[src/rtl/fib_rr_scheduler.sv]
// Shares one Fibonacci stepping engine between two requesters.
// Requests go through a round-robin arbiter, and each response is tagged with the requester id.
//
// state | meaning
// IDLE  | waiting for a request, arbitrates on the edge
// LOAD  | grant pulse, engine seeded with F(0), F(1)
// STEP  | one Fibonacci iteration per cycle, cnt counts down
// DONE  | rsp_valid pulse, result/overflow registered on entry
module fib_rr_scheduler #(
   parameter int WIDTH = 6,
   parameter int IDXW  = 4
) (
   input  logic             clock,
   input  logic             reset,
   input  logic             req0,
   input  logic [IDXW-1:0]  idx0,
   input  logic             req1,
   input  logic [IDXW-1:0]  idx1,
   output logic [1:0]       gnt,
   output logic             busy,
   output logic             rsp_valid,
   output logic             rsp_id,
   output logic [WIDTH-1:0] result,
   output logic             overflow,
   output logic [1:0]       state
);

   localparam logic [1:0] S_IDLE = 2'd0;
   localparam logic [1:0] S_LOAD = 2'd1;
   localparam logic [1:0] S_STEP = 2'd2;
   localparam logic [1:0] S_DONE = 2'd3;

   localparam logic [IDXW-1:0]  CNT_ONE = 1;
   localparam logic [WIDTH-1:0] VAL_ONE = 1;

   logic [1:0]       state_q, state_d;
   logic [IDXW-1:0]  cnt_q, cnt_d;
   logic             cur_id_q, cur_id_d;
   logic             last_grant_q, last_grant_d;
   logic [WIDTH-1:0] a_q, a_d, b_q, b_d;
   logic             a_ovf_q, a_ovf_d, b_ovf_q, b_ovf_d;
   logic [WIDTH-1:0] result_q, result_d;
   logic             overflow_q, overflow_d;
   logic             rsp_id_q, rsp_id_d;
   logic [WIDTH:0]   sum;
   logic             win;

   always_comb begin
      state_d      = state_q;
      cnt_d        = cnt_q;
      cur_id_d     = cur_id_q;
      last_grant_d = last_grant_q;
      a_d          = a_q;
      b_d          = b_q;
      a_ovf_d      = a_ovf_q;
      b_ovf_d      = b_ovf_q;
      result_d     = result_q;
      overflow_d   = overflow_q;
      rsp_id_d     = rsp_id_q;
      win          = 1'b0;
      sum          = {1'b0, a_q} + {1'b0, b_q};

      case (state_q)
         S_IDLE: begin
            if (req0 || req1) begin
               // On contention the requester that was not served last wins
               win          = (req0 && req1) ? ~last_grant_q : req1;
               cnt_d        = win ? idx1 : idx0;
               cur_id_d     = win;
               last_grant_d = win;
               state_d      = S_LOAD;
            end
         end
         S_LOAD: begin
            a_d     = '0;
            b_d     = VAL_ONE;
            a_ovf_d = 1'b0;
            b_ovf_d = 1'b0;
            state_d = (cnt_q == '0) ? S_DONE : S_STEP;
         end
         S_STEP: begin
            a_d     = b_q;
            b_d     = sum[WIDTH-1:0];
            a_ovf_d = b_ovf_q;
            b_ovf_d = a_ovf_q | b_ovf_q | sum[WIDTH];
            cnt_d   = cnt_q - CNT_ONE;
            if (cnt_q == CNT_ONE) state_d = S_DONE;
         end
         default: begin
            state_d = S_IDLE;
         end
      endcase

      // Capture the engine's next 'a' so result lines up with the DONE cycle
      if (state_d == S_DONE && state_q != S_DONE) begin
         result_d   = a_d;
         overflow_d = a_ovf_d;
         rsp_id_d   = cur_id_q;
      end
   end

   always_ff @(posedge clock or negedge reset) begin
      if (!reset) begin
         state_q      <= S_IDLE;
         cnt_q        <= '0;
         cur_id_q     <= 1'b0;
         last_grant_q <= 1'b1;
         a_q          <= '0;
         b_q          <= '0;
         a_ovf_q      <= 1'b0;
         b_ovf_q      <= 1'b0;
         result_q     <= '0;
         overflow_q   <= 1'b0;
         rsp_id_q     <= 1'b0;
      end else begin
         state_q      <= state_d;
         cnt_q        <= cnt_d;
         cur_id_q     <= cur_id_d;
         last_grant_q <= last_grant_d;
         a_q          <= a_d;
         b_q          <= b_d;
         a_ovf_q      <= a_ovf_d;
         b_ovf_q      <= b_ovf_d;
         result_q     <= result_d;
         overflow_q   <= overflow_d;
         rsp_id_q     <= rsp_id_d;
      end
   end

   assign gnt       = (state_q == S_LOAD) ? (cur_id_q ? 2'b10 : 2'b01) : 2'b00;
   assign busy      = (state_q != S_IDLE);
   assign rsp_valid = (state_q == S_DONE);
   assign rsp_id    = rsp_id_q;
   assign result    = result_q;
   assign overflow  = overflow_q;
   assign state     = state_q;

endmodule

[config.mk]
export PLATFORM = ihp-sg13g2
export DESIGN_NAME = fib_rr_scheduler
export DESIGN_NICKNAME = d
export VERILOG_FILES = /design/src/rtl/fib_rr_scheduler.sv
export SDC_FILE = /design/constraint.sdc
export NUM_CORES = 1
export LEC_CHECK = 0
export BUFFER_PORTS_ARGS = -buffer_cell sg13g2_buf_2
export CORE_MARGIN = 24
export CORE_UTILIZATION = 35
export CTS_CLUSTER_SIZE = 8
export DETAILED_ROUTE_END_ITERATION = 12
export PLACE_DENSITY = 0.58
export SYNTH_ARGS = -nofsm -noshare
export SYNTH_HDL_FRONTEND = slang
export SYNTH_SLANG_ARGS = --single-unit
[constraint.sdc]
create_clock -name clock -period 1.2 [get_ports clock]
set_input_delay 0.24 -clock clock [delete_from_list [all_inputs] [get_ports clock]]
set_output_delay 0.24 -clock clock [all_outputs]
set_load 0.05 [all_outputs]
# After elaboration in Yosys (flattened, before gate mapping)
# Cells that the tools add are included.
[word_totals]
elab_cells = 47
input_bits = 12
reg_bits = 30
out_inout_bits = 14
[classes]
muxes = 14
reduce_logical = 10
eq_ne = 7
bitwise_logic = 3
addsub = 2
[ops]
columns = ["op", "count"]
rows = [
  ["$pmux W6 S2", 2],
  ["$mux W2", 4],
  ["$mux W4", 2],
  ["$pmux W4 S2", 1],
  ["$add A6 B6 Y7", 1],
  ["$eq A2 B2 Y1 const B", 3],
  ["$pmux W2 S3", 1],
  ["$reduce_bool A2 Y1", 3],
  ["$eq A4 B1 Y1 const B", 1],
  ["$logic_not A4 Y1", 1],
  ["$ne A2 B2 Y1 const B", 2],
  ["$pmux W1 S2", 2],
  ["$reduce_and A2 Y1", 2],
  ["$sub A4 B1 Y4 const B", 1],
  ["$eq A2 B1 Y1 const B", 1],
  ["$logic_and A1 B1 Y1", 2],
  ["$logic_not A2 Y1", 1],
  ["$mux W1", 2],
  ["$or A1 B1 Y1", 2],
  ["$logic_or A1 B1 Y1", 1],
  ["$not A1 Y1", 1],
]

# Logic depth before layout (Yosys ltp)
# Gate-level depths: netlist of the first run.
[logic_depth]
ltp_word = 5
mapped_depth = 9
depth_no_buf = 6

# Worst setup path before layout of the first run
# Ideal clock, no wire load.
[synth_path]
path_type = "reg-to-reg"
start = "reg state_q[0], in the netlist state[0]"
end = "reg b_q[5]"
stages_incl_launch_ff = 6
setup_slack_ns = -0.026
t_arrival_ns = 1.106
setup_ns = 0.120
n_path_buf = 1
required_ns = 1.080
synth_period_minus_slack_ns = 1.226
path_cell_list = "dfrbpq_1 > buf_4 > inv_1 > nor2_1 > o21ai_1 > nand3_1"
[synth_between]
elab_chain_cells = 2
word_cells_on_any_way = 4
cone_classes = "2 x eq/ne; 1 x mux; 1 x reduce/logical"
[synth_lines]
columns = ["element", "line_no", "text"]
rows = [
  ["start, declared", "36", "logic [1:0] state_q, state_d;"],
  ["start signal, assigned", "116", "state_q <= state_d;"],
  ["$eq A2 B2 Y1 or $eq A2 B1 Y1 (tied branches)", "63", "case (state_q)"],
  ["$pmux W6 S2 or $reduce_bool A2 Y1 (tied branches)", "--", ""],
  ["end signal, assigned", "109", "b_q <= '0;"],
  ["end signal, assigned", "121", "b_q <= b_d;"],
  ["end, declared", "40", "logic [WIDTH-1:0] a_q, a_d, b_q, b_d;"],
]
# Several ways; a longest one is shown, not always the timed one.
# A chain may end at the register's enable or synchronous reset.

# Worst setup path in the final report of the first run
[layout_path]
start = "reg a_q[0]"
end = "reg b_q[5]"
[layout_between]
elab_chain_cells = 2
[layout_lines]
columns = ["element", "line_no", "text"]
rows = [
  ["start, declared", "40", ""],
  ["start signal, assigned", "108", "a_q <= '0;"],
  ["start signal, assigned", "120", "a_q <= a_d;"],
  ["$add A6 B6 Y7", "61", "sum = {1'b0, a_q} + {1'b0, b_q};"],
  ["$pmux W6 S2", "63", ""],
]
# Every way passes these cells.

==> results of run 1 <==
-- worst max-delay path, cell delays in order (launching register included) --
cell and delay [ns]:
dfrbpq_1 0.23, a21o_1 0.15, and3_1 0.13, a221oi_1 0.04, buf_2 0.12, o21ai_1 0.13
a21o_1 0.13, nand3_1 0.07
-- path summary, 6_finish.rpt --
check | start | endpoint | slack (ns)
hold / removal | req0 | last_grant_q | 0.21
setup reg to reg | a_q[0] | b_q[5] | 0.07
setup / recovery | a_q[0] | b_q[5] | 0.07
max in group asynchronous | reset | cur_id_q | 0.64
min in group asynchronous | reset | result[1] | 0.26
hold reg to reg | rsp_id | rsp_id | 0.29
-- state kept, by name, indices dropped and copies added, names as in the netlist --
register      cells
a_ovf_q           1
a_q               6
b_ovf_q           1
b_q               6
cnt_q             4
cur_id_q          1
last_grant_q      1
overflow          1
result            6
rsp_id            1
state             2
-- synthesized netlist by cell type, drive strengths merged --
master	instances
and2	2
a21oi	18
nand3	5
nand4	1
mux2	8
nor3	4
inv	16
a22oi	8
dfrbpq	30
nand2b	8
xor2	3
nor2	21
nand3b	3
nor2b	3
xnor2	1
a21o	4
or2	3
nand2	23
and3	2
or3	2
o21ai	30
or4	1
buf	10
a221oi	4
-- metrics by stage --
stage	worst slack (ns)	util, %	instances
after global placement	0.0900	40.6	252
after CTS	0.0330	42.6	267
after floorplan	0.0713	-	210
after global routing	0.000584	43.1	270
after detailed placement	0.0738	40.6	252
final	0.0721	43.1	270
-- routing by layer --
metal | vias to the layer above | global-route usage (%)
Metal3 | 11 | 8.08
Metal2 | 749 | 9.85
Metal4 | 2 | 0
Metal5 | - | 0
Metal1 | 867 | -
-- cell families after synthesis --
| family | after synthesis | share of synthesized area, % |
|---|---|---|
| xor+xnor | 4 | 1.83 |
| flops | 30 | 46.3 |
| mux | 8 | 4.63 |
| buf+inv | 26 | 6.51 |
| simple gates | 78 | 20.9 |
| compound gates | 64 | 19.9 |
-- cell type report --
type / count / area [um2] / area share, %
multi-input combinational: 154 / 1510 / 40.7
sequential: 30 / 1470 / 39.6
timing repair buffer: 55 / 468 / 12.6
clock buffer: 13 / 160 / 4.29
inverter: 16 / 94.3 / 2.54
clock inverter: 2 / 10.9 / 0.293
-- power groups by stage --
stage                     clock network, uW  logic, uW  registers [uW]
after floorplan                           0       1140            2370
final                                   580       1900            2190
after global routing                    637       2100            2240
after CTS                               593       1860            2190
after global placement                    0       1820            2210
after detailed placement                  0       1840            2200
-- timing repair --
action | 4_1_cts | 5_1_grt
endpoints found under the setup margin | 2 | 5
setup buffers | 0 | 3
gates resized for setup | 3 | 4
pin swaps | 0 | 3
hold buffers | 0 | 0
==> reports/results.ini, run 1 <==
[route]
postRouteAntennaNets=0
initialDrtViolationCount=109
post_drt_via_cell_ratio=6.03
drtPass1Iterations=5
wl_metal3_mm=3.24
metal4WireLength_um=57
post_drt_wl_per_cell_um=23.5
top_layer_used=Metal5
drc_errors=0
via_count=1629
wl_metal2_mm=3.03
routed_wl_mm=6.34

[worst_setup_path]
endpoint_kind=flop
cp-start-kind=flop
critPathKind=flop to flop
worstPathArrival_ns=1.22
critPathRequiredTime_ns=1.29
rr_worst_depth=7
path_max_fanout=6

[logic_synthesis]
synthesis.nets=222
synthDistinctLibCells=30
synthTopCellsByArea=dfrbpq_1, o21ai_1, nand2_1
synth_seq_cells=30
yosysTopAreaCell=dfrbpq_1
syn_inst=210
yosysWarnings=1
synth_seq_area_share_pct=46.3
avgSynthCellArea_um2=15.1
netlist.area_leader.share_pct=46.3
syn-cell-area_mm2=0.00318

[pwr]
swShare_pct=36.0
p_clk_share_pct=12.4
ir_worst_vdd_v=0.0101
power.switching_uw=1680
power_frac_comb_pct=40.6
p_per_area_mw_per_mm2=1260
seqPwrFrac_pct=46.9
p_int_uw=2990
leakage_uw=0.321
power_uw=4670

[placed_design]
port_buffers=25
gp_congestion=0.509
placed_area_mm2=0.00350
dp_hpwl_mm=4.82

[timing]
min_period_over_period_pct=94.0
finalCriticalPeriod_ns=1.13
rsz0062_at_grt=no
finalSetupViolCount=0
tightestPinTransition_ns=0.226
hold_viol=0
slew_headroom_pct=91.0
drv_fanout=0
slew_viol_final=0
setup-tns-final_ns=0
fin_skew_ns=0.00596
whs_ns=0.211
max_freq_mhz=887

[die]
die_w_um=143
fp.dieH_um=143
rows=24
tap_cells=0
start_util_pct=36.8
pin_count=26
core_area_mm2=0.00862
die-area_mm2=0.0205

[global_routing]
grtUsageTotal_pct=4.44
grt_pass1_wl_mm=10.2
antenna_found_initial=0
grt_pass1_vias=1733
grt_max_degree=9
grt.overflow.total=0

[worst_hold_path]
min_path_type=primary input to flop
worstHoldPathCells=3

[cells_and_area]
drive_gt1_share_pct=18.5
area_delta_synth_final_pct=17.1
design_area_mm2=0.00372
n_antenna_cell=0
nets=278
final_cell_mix=o21ai_1, buf_2, dfrbpq_1, buf_1, nand2_1
num-fill-cells=553

[outcome]
outcome=finished, final reports clean

[cts]
cts_root_buf=buf_4
cts_sinks=30
path_clk_slew_ns=0.04
htreeDepth=3
cts_buffers=9
clk_path_buf_depth=2
clk_latency_ns=0.22
cts_tree=done

[flow_run]
cap_violations=0

No activity file was read; power rests on OpenSTA's default activity.
==> run 2, diff against run 1 <==
BUFFER_PORTS_ARGS = -buffer_cell sg13g2_buf_4   (was -buffer_cell sg13g2_buf_2)
HOLD_SLACK_MARGIN = 0.02   (was default)
clock period = 1.1 ns   (was 1.2 ns; I/O delays follow)
==> run 2 against run 1 <==
Net effect:
- global-route usage grew 0.20 points
- worst hold slack got worse by 0.044 ns
- utilization increased by 4.2 points
- critical endpoint unchanged
- first-iteration DRC count shrank 11%
- non-clock buffer count is 11 higher
- worst setup slack got worse by 0.037 ns
- sequential power increased by 8%
- critical path type unchanged
- combinational power increased by 32%
- via count increased by 0.86%
- largest cell class unchanged
==> reports/results.ini, run 2 (synthesized netlist as in run 1, its figures left out) <==
[outcome]
outcome=finished, final reports clean

[cts]
cts_sinks=30
cts_root_buf=buf_4
cts_buffers=9
clk_latency_ns=0.22
htreeDepth=3
path_clk_slew_ns=0.04
cts_hold_buf=0
clk_path_buf_depth=2
cts_tree=done

[die]
core_area_mm2=0.00862
pin_count=26
die-area_mm2=0.0205
tap_cells=0
start_util_pct=36.8
die_w_um=143
fp.dieH_um=143
rows=24

[timing]
slew_viol_final=0
hold_viol=0
tightestPinTransition_ns=0.245
max_freq_mhz=939
fin_skew_ns=0.00672
min_period_over_period_pct=96.8
whs_ns=0.167
finalCriticalPeriod_ns=1.07
finalSetupViolCount=0
rsz0062_at_grt=yes
drv_fanout=0
slew_headroom_pct=90.2

[pwr]
power_uw=5510
p_per_area_mw_per_mm2=1350
p_clk_share_pct=11.5
power.switching_uw=1890
seqPwrFrac_pct=43.0
swShare_pct=34.3
ir_worst_vdd_v=0.00977
leakage_uw=0.306
p_int_uw=3620
power_frac_comb_pct=45.5

[worst_setup_path]
cp.depth=7
path_cells=a22oi_1 -> nand2b_1 -> a221oi_1 -> buf_2 -> or3_1 -> a21o_1 -> nand3_1
cp-start-kind=flop
rr_worst_depth=7
r2r-start=a_q[2]
worstPathArrival_ns=1.16
max_stage_delay_ns=0.19
cp_top_family=compound AO/OA/AOI/OAI gates
critPathKind=flop to flop
endpoint_kind=flop
path_max_fanout=4
cpMaxStageDelayCell=dfrbpq_2
cp-startpoint=a_q[2]
critPathRequiredTime_ns=1.20
crit_buf_inv=1

[route]
drc_errors=0
wl_metal2_mm=3.18
post_drt_wl_per_cell_um=22.9
drtPass1Iterations=4
postRouteAntennaNets=0
wl_metal3_mm=3.17
routed_wl_mm=6.44
post_drt_via_cell_ratio=5.85
initialDrtViolationCount=97
via_count=1643
metal4WireLength_um=90

[cells_and_area]
nets=289
final_cell_mix=buf_1, buf_4, o21ai_1, dfrbpq_1, nand2_1
drive_gt1_share_pct=21.4
final_util_pct=47.3
num-fill-cells=533
final_cells=281
design_area_mm2=0.00408
n_antenna_cell=0
area_delta_synth_final_pct=28.6
final_common_cell=buf_1

[worst_hold_path]
worstHoldPathCells=3
min_path_type=primary input to flop
hold_path.startpoint=req0

[placed_design]
placed_cells=261
port_buffers=25
gp_congestion=0.483
placed_area_mm2=0.00372
dp_hpwl_mm=4.91

[global_routing]
grt_pass1_vias=1735
grtUsageTotal_pct=4.65
antenna_found_initial=0
grt_pass1_wl_mm=10.4
grt_max_degree=9
grt.overflow.total=0

[flow_run]
cap_violations=0

[run 2: cell types whose count changed in the layout (fill, tap and decap cells not counted), sizes merged]
| cell | change |
|---|---|
| buf | +11 |
[run 2: repair_timing]
| item | 4_1_cts | 5_1_grt |
|---|---|---|
| setup buffers | 2 | 3 |
| gates cloned | 0 | 0 |
| setup endpoints to repair | 5 | 13 |
| pin swaps | 1 | 6 |
| resized for setup | 11 | 16 |
[run 2: final timing paths]
path	end	slack, ns
worst max-delay path	b_q[5]	0.03
worst min-delay path	last_grant_q	0.17
worst max register to register	b_q[5]	0.03
worst min register to register	result[2]	0.29
max in group asynchronous	a_q[0]	0.60
min in group asynchronous	a_q[4]	0.19
[run 2: per-stage QoR]
stage | setup WS, ns | TNS [ns]
2_1_floorplan | 0.0177 | 0
3_3_place_gp | 0.0293 | 0
3_5_place_dp | -0.00320 | -0.00320
4_1_cts | 0.00386 | 0
5_1_grt | -0.0407 | -0.196
6_report | 0.0347 | 0
[run 2: final cells by class]
class                           instances  area, um2  share of cell area [%]
Timing Repair Buffer                   66        822                    20.1
Clock buffer                           13        160                    3.91
Multi-Input combinational cell        154       1510                    37.1
Inverter                               16       96.2                    2.36
Clock inverter                          2       10.9                   0.267
Sequential cell                        30       1480                    36.3
[run 2: layer usage]
| layer | GRT usage, % | share of wire [%] | up-vias |
|---|---|---|---|
| Metal1 | - | - | 891 |
| Metal2 | 11.1 | 49 | 740 |
| Metal3 | 7.85 | 49 | 12 |
| Metal4 | 0 | 1.4 | 0 |
| Metal5 | 0 | 0 | - |
[run 2: worst min-delay path: cells and delay by family]
family	cells	cell delay [ns]
buffers and inverters	1	0.06
AOI/OAI and AO/OA	1	0.04
and+or+nand+nor	1	0.03
[run 2: power by group through the flow]
stage          combinational (uW)  sequential [uW]  clock (uW)
5_1_grt                      2760             2410         697
3_3_place_gp                 2210             2360           0
6_report                     2510             2370         631
2_1_floorplan                1270             2590           0
4_1_cts                      2360             2350         645
3_5_place_dp                 2220             2360           0
==> run 3, diff against run 2 <==
PLACE_DENSITY = 0.49   (was 0.58)
clock period = 1.34 ns   (was 1.1 ns; I/O delays follow)
==> run 3 against run 2 <==
Net effect:
- total power shrank 24%
- global-route usage up 0.29 points
- first-iteration DRC count decreased by 15%
- register-to-register slack better by 0.08 ns
- cell area fell by 8.3%
- count of clock-buffer cells in the layout down 4
- wire length grew 3.5%
- sequential power fell by 16%
- via count fell by 4.0%
- critical path depth decreased by 1
- sequential cell count unchanged
- critical path type unchanged
==> reports/results.ini, run 3 (synthesized netlist as in run 1, its figures left out) <==
[cells_and_area]
final_common_cell=buf_4
drive_gt1_share_pct=16.4
final_cells=256
nets=268
final_cell_mix=buf_4, o21ai_1, dfrbpq_1, nand2_1, nor2_1
n_antenna_cell=0
area_delta_synth_final_pct=17.9

[cts]
clk_path_buf_depth=2
clk_latency_ns=0.23
cts_root_buf=buf_4
cts_sinks=30
htreeDepth=3
post-cts-setup-buffers=0
cts_buffers=9
cts_tree=done
path_clk_slew_ns=0.04

[timing]
finalSetupViolCount=0
rsz0062_at_grt=no
min_period_over_period_pct=91.1
fin_skew_ns=0.00481
setup-tns-final_ns=0
tightestPinTransition_ns=0.305
hold_viol=0
slew_headroom_pct=87.8
max_freq_mhz=819
finalCriticalPeriod_ns=1.22
drv_fanout=0
slew_viol_final=0
fin_ws_ns=0.119

[worst_setup_path]
path_max_fanout=7
critPathRequiredTime_ns=1.45
critPathKind=flop to flop
r2r_slack_ns=0.12
endpoint_kind=flop
rr_worst_depth=6
worstPathArrival_ns=1.33
cp-start-kind=flop

[global_routing]
antenna_found_initial=0
grt_max_degree=9
grtUsageTotal_pct=4.94
grt_pass1_vias=1647
grt_pass1_wl_mm=10.8
grt.overflow.total=0

[pwr]
leakage_uw=0.322
p_per_area_mw_per_mm2=1110
ir_worst_vdd_v=0.00787

[placed_design]
place_ws_ns=0.127
dp_hpwl_mm=5.27
gp_congestion=0.495
port_buffers=25
placed_cells=245

[die]
die-area_mm2=0.0205
tap_cells=0
die_w_um=143
fp.dieH_um=143
start_util_pct=36.8
core_area_mm2=0.00862
rows=24
pin_count=26

[route]
drtPass1Iterations=4
postRouteAntennaNets=0
post_drt_via_cell_ratio=6.16
initialDrtViolationCount=82
routed_wl_mm=6.67
via_count=1577
drc_errors=0
post_drt_wl_per_cell_um=26.1

[outcome]
outcome=finished, final reports clean

[worst_hold_path]
min_path_type=primary input to flop
worstHoldPathCells=3

[flow_run]
cap_violations=0

run 3: cell types whose count changed in the layout (fill, tap and decap cells not counted), moves of 2 or more:
cell,before,now
buf_1,34,17
buf_2,4,1
buf_4,32,35
buf_8,8,1
dfrbpq_1,24,30
dfrbpq_2,6,0
inv_1,15,17
inv_2,2,0
nor2_1,17,19
nor2_2,4,2
run 3: critical path, stage by stage (launching register included):
cell and delay (ns):
dfrbpq_1 0.24, a22oi_1 0.13, nand2b_1 0.08, a221oi_1 0.29, or3_1 0.18, a21o_1 0.11, nand3_1 0.07
run 3: final timing paths:
kind | from | endpoint
setup / recovery | a_q[4] | b_q[5]
hold / removal | req0 | last_grant_q
setup reg to reg | a_q[4] | b_q[5]
hold reg to reg | result[4] | result[4]
max in group asynchronous | reset | cnt_q[3]
min in group asynchronous | reset | result[5]
run 3: layout make-up:
class	count	area [um2]
Fill cell	552	4880
Multi-Input combinational cell	154	1510
Sequential cell	30	1470
Clock inverter	2	10.9
Inverter	16	92.5
Timing Repair Buffer	45	533
Clock buffer	9	131
run 3: per-layer routing:
| layer | global-route usage [%] | vias up | routed length, um |
|---|---|---|---|
| Metal4 | 0 | 0 | 66 |
| Metal1 | - | 841 | - |
| Metal2 | 12.0 | 714 | 3420 |
| Metal3 | 8.16 | 22 | 3190 |
| Metal5 | 0 | - | 0 |
run 3: power by group:
group          internal [uW]  switching, uW
Combinational            694           1010
Sequential              1730            265
Clock                    249            219
run 3: metrics by stage:
step | instance area (um2) | power, uW | hold slack [ns] | util, %
floorplan | 3180 | 3140 | 0.290 | -
global placement | 3590 | 3680 | 0.278 | 41.7
detailed placement | 3590 | 3710 | 0.281 | 41.7
CTS | 3740 | 4200 | 0.227 | 43.4
global route | 3740 | 4460 | 0.229 | 43.4
finish | 3740 | 4170 | 0.234 | 43.4
run 3: repair_timing:
action,4_1_cts,5_1_grt
resized for setup,1,1
hold buffers,0,0
setup endpoints to repair,1,1
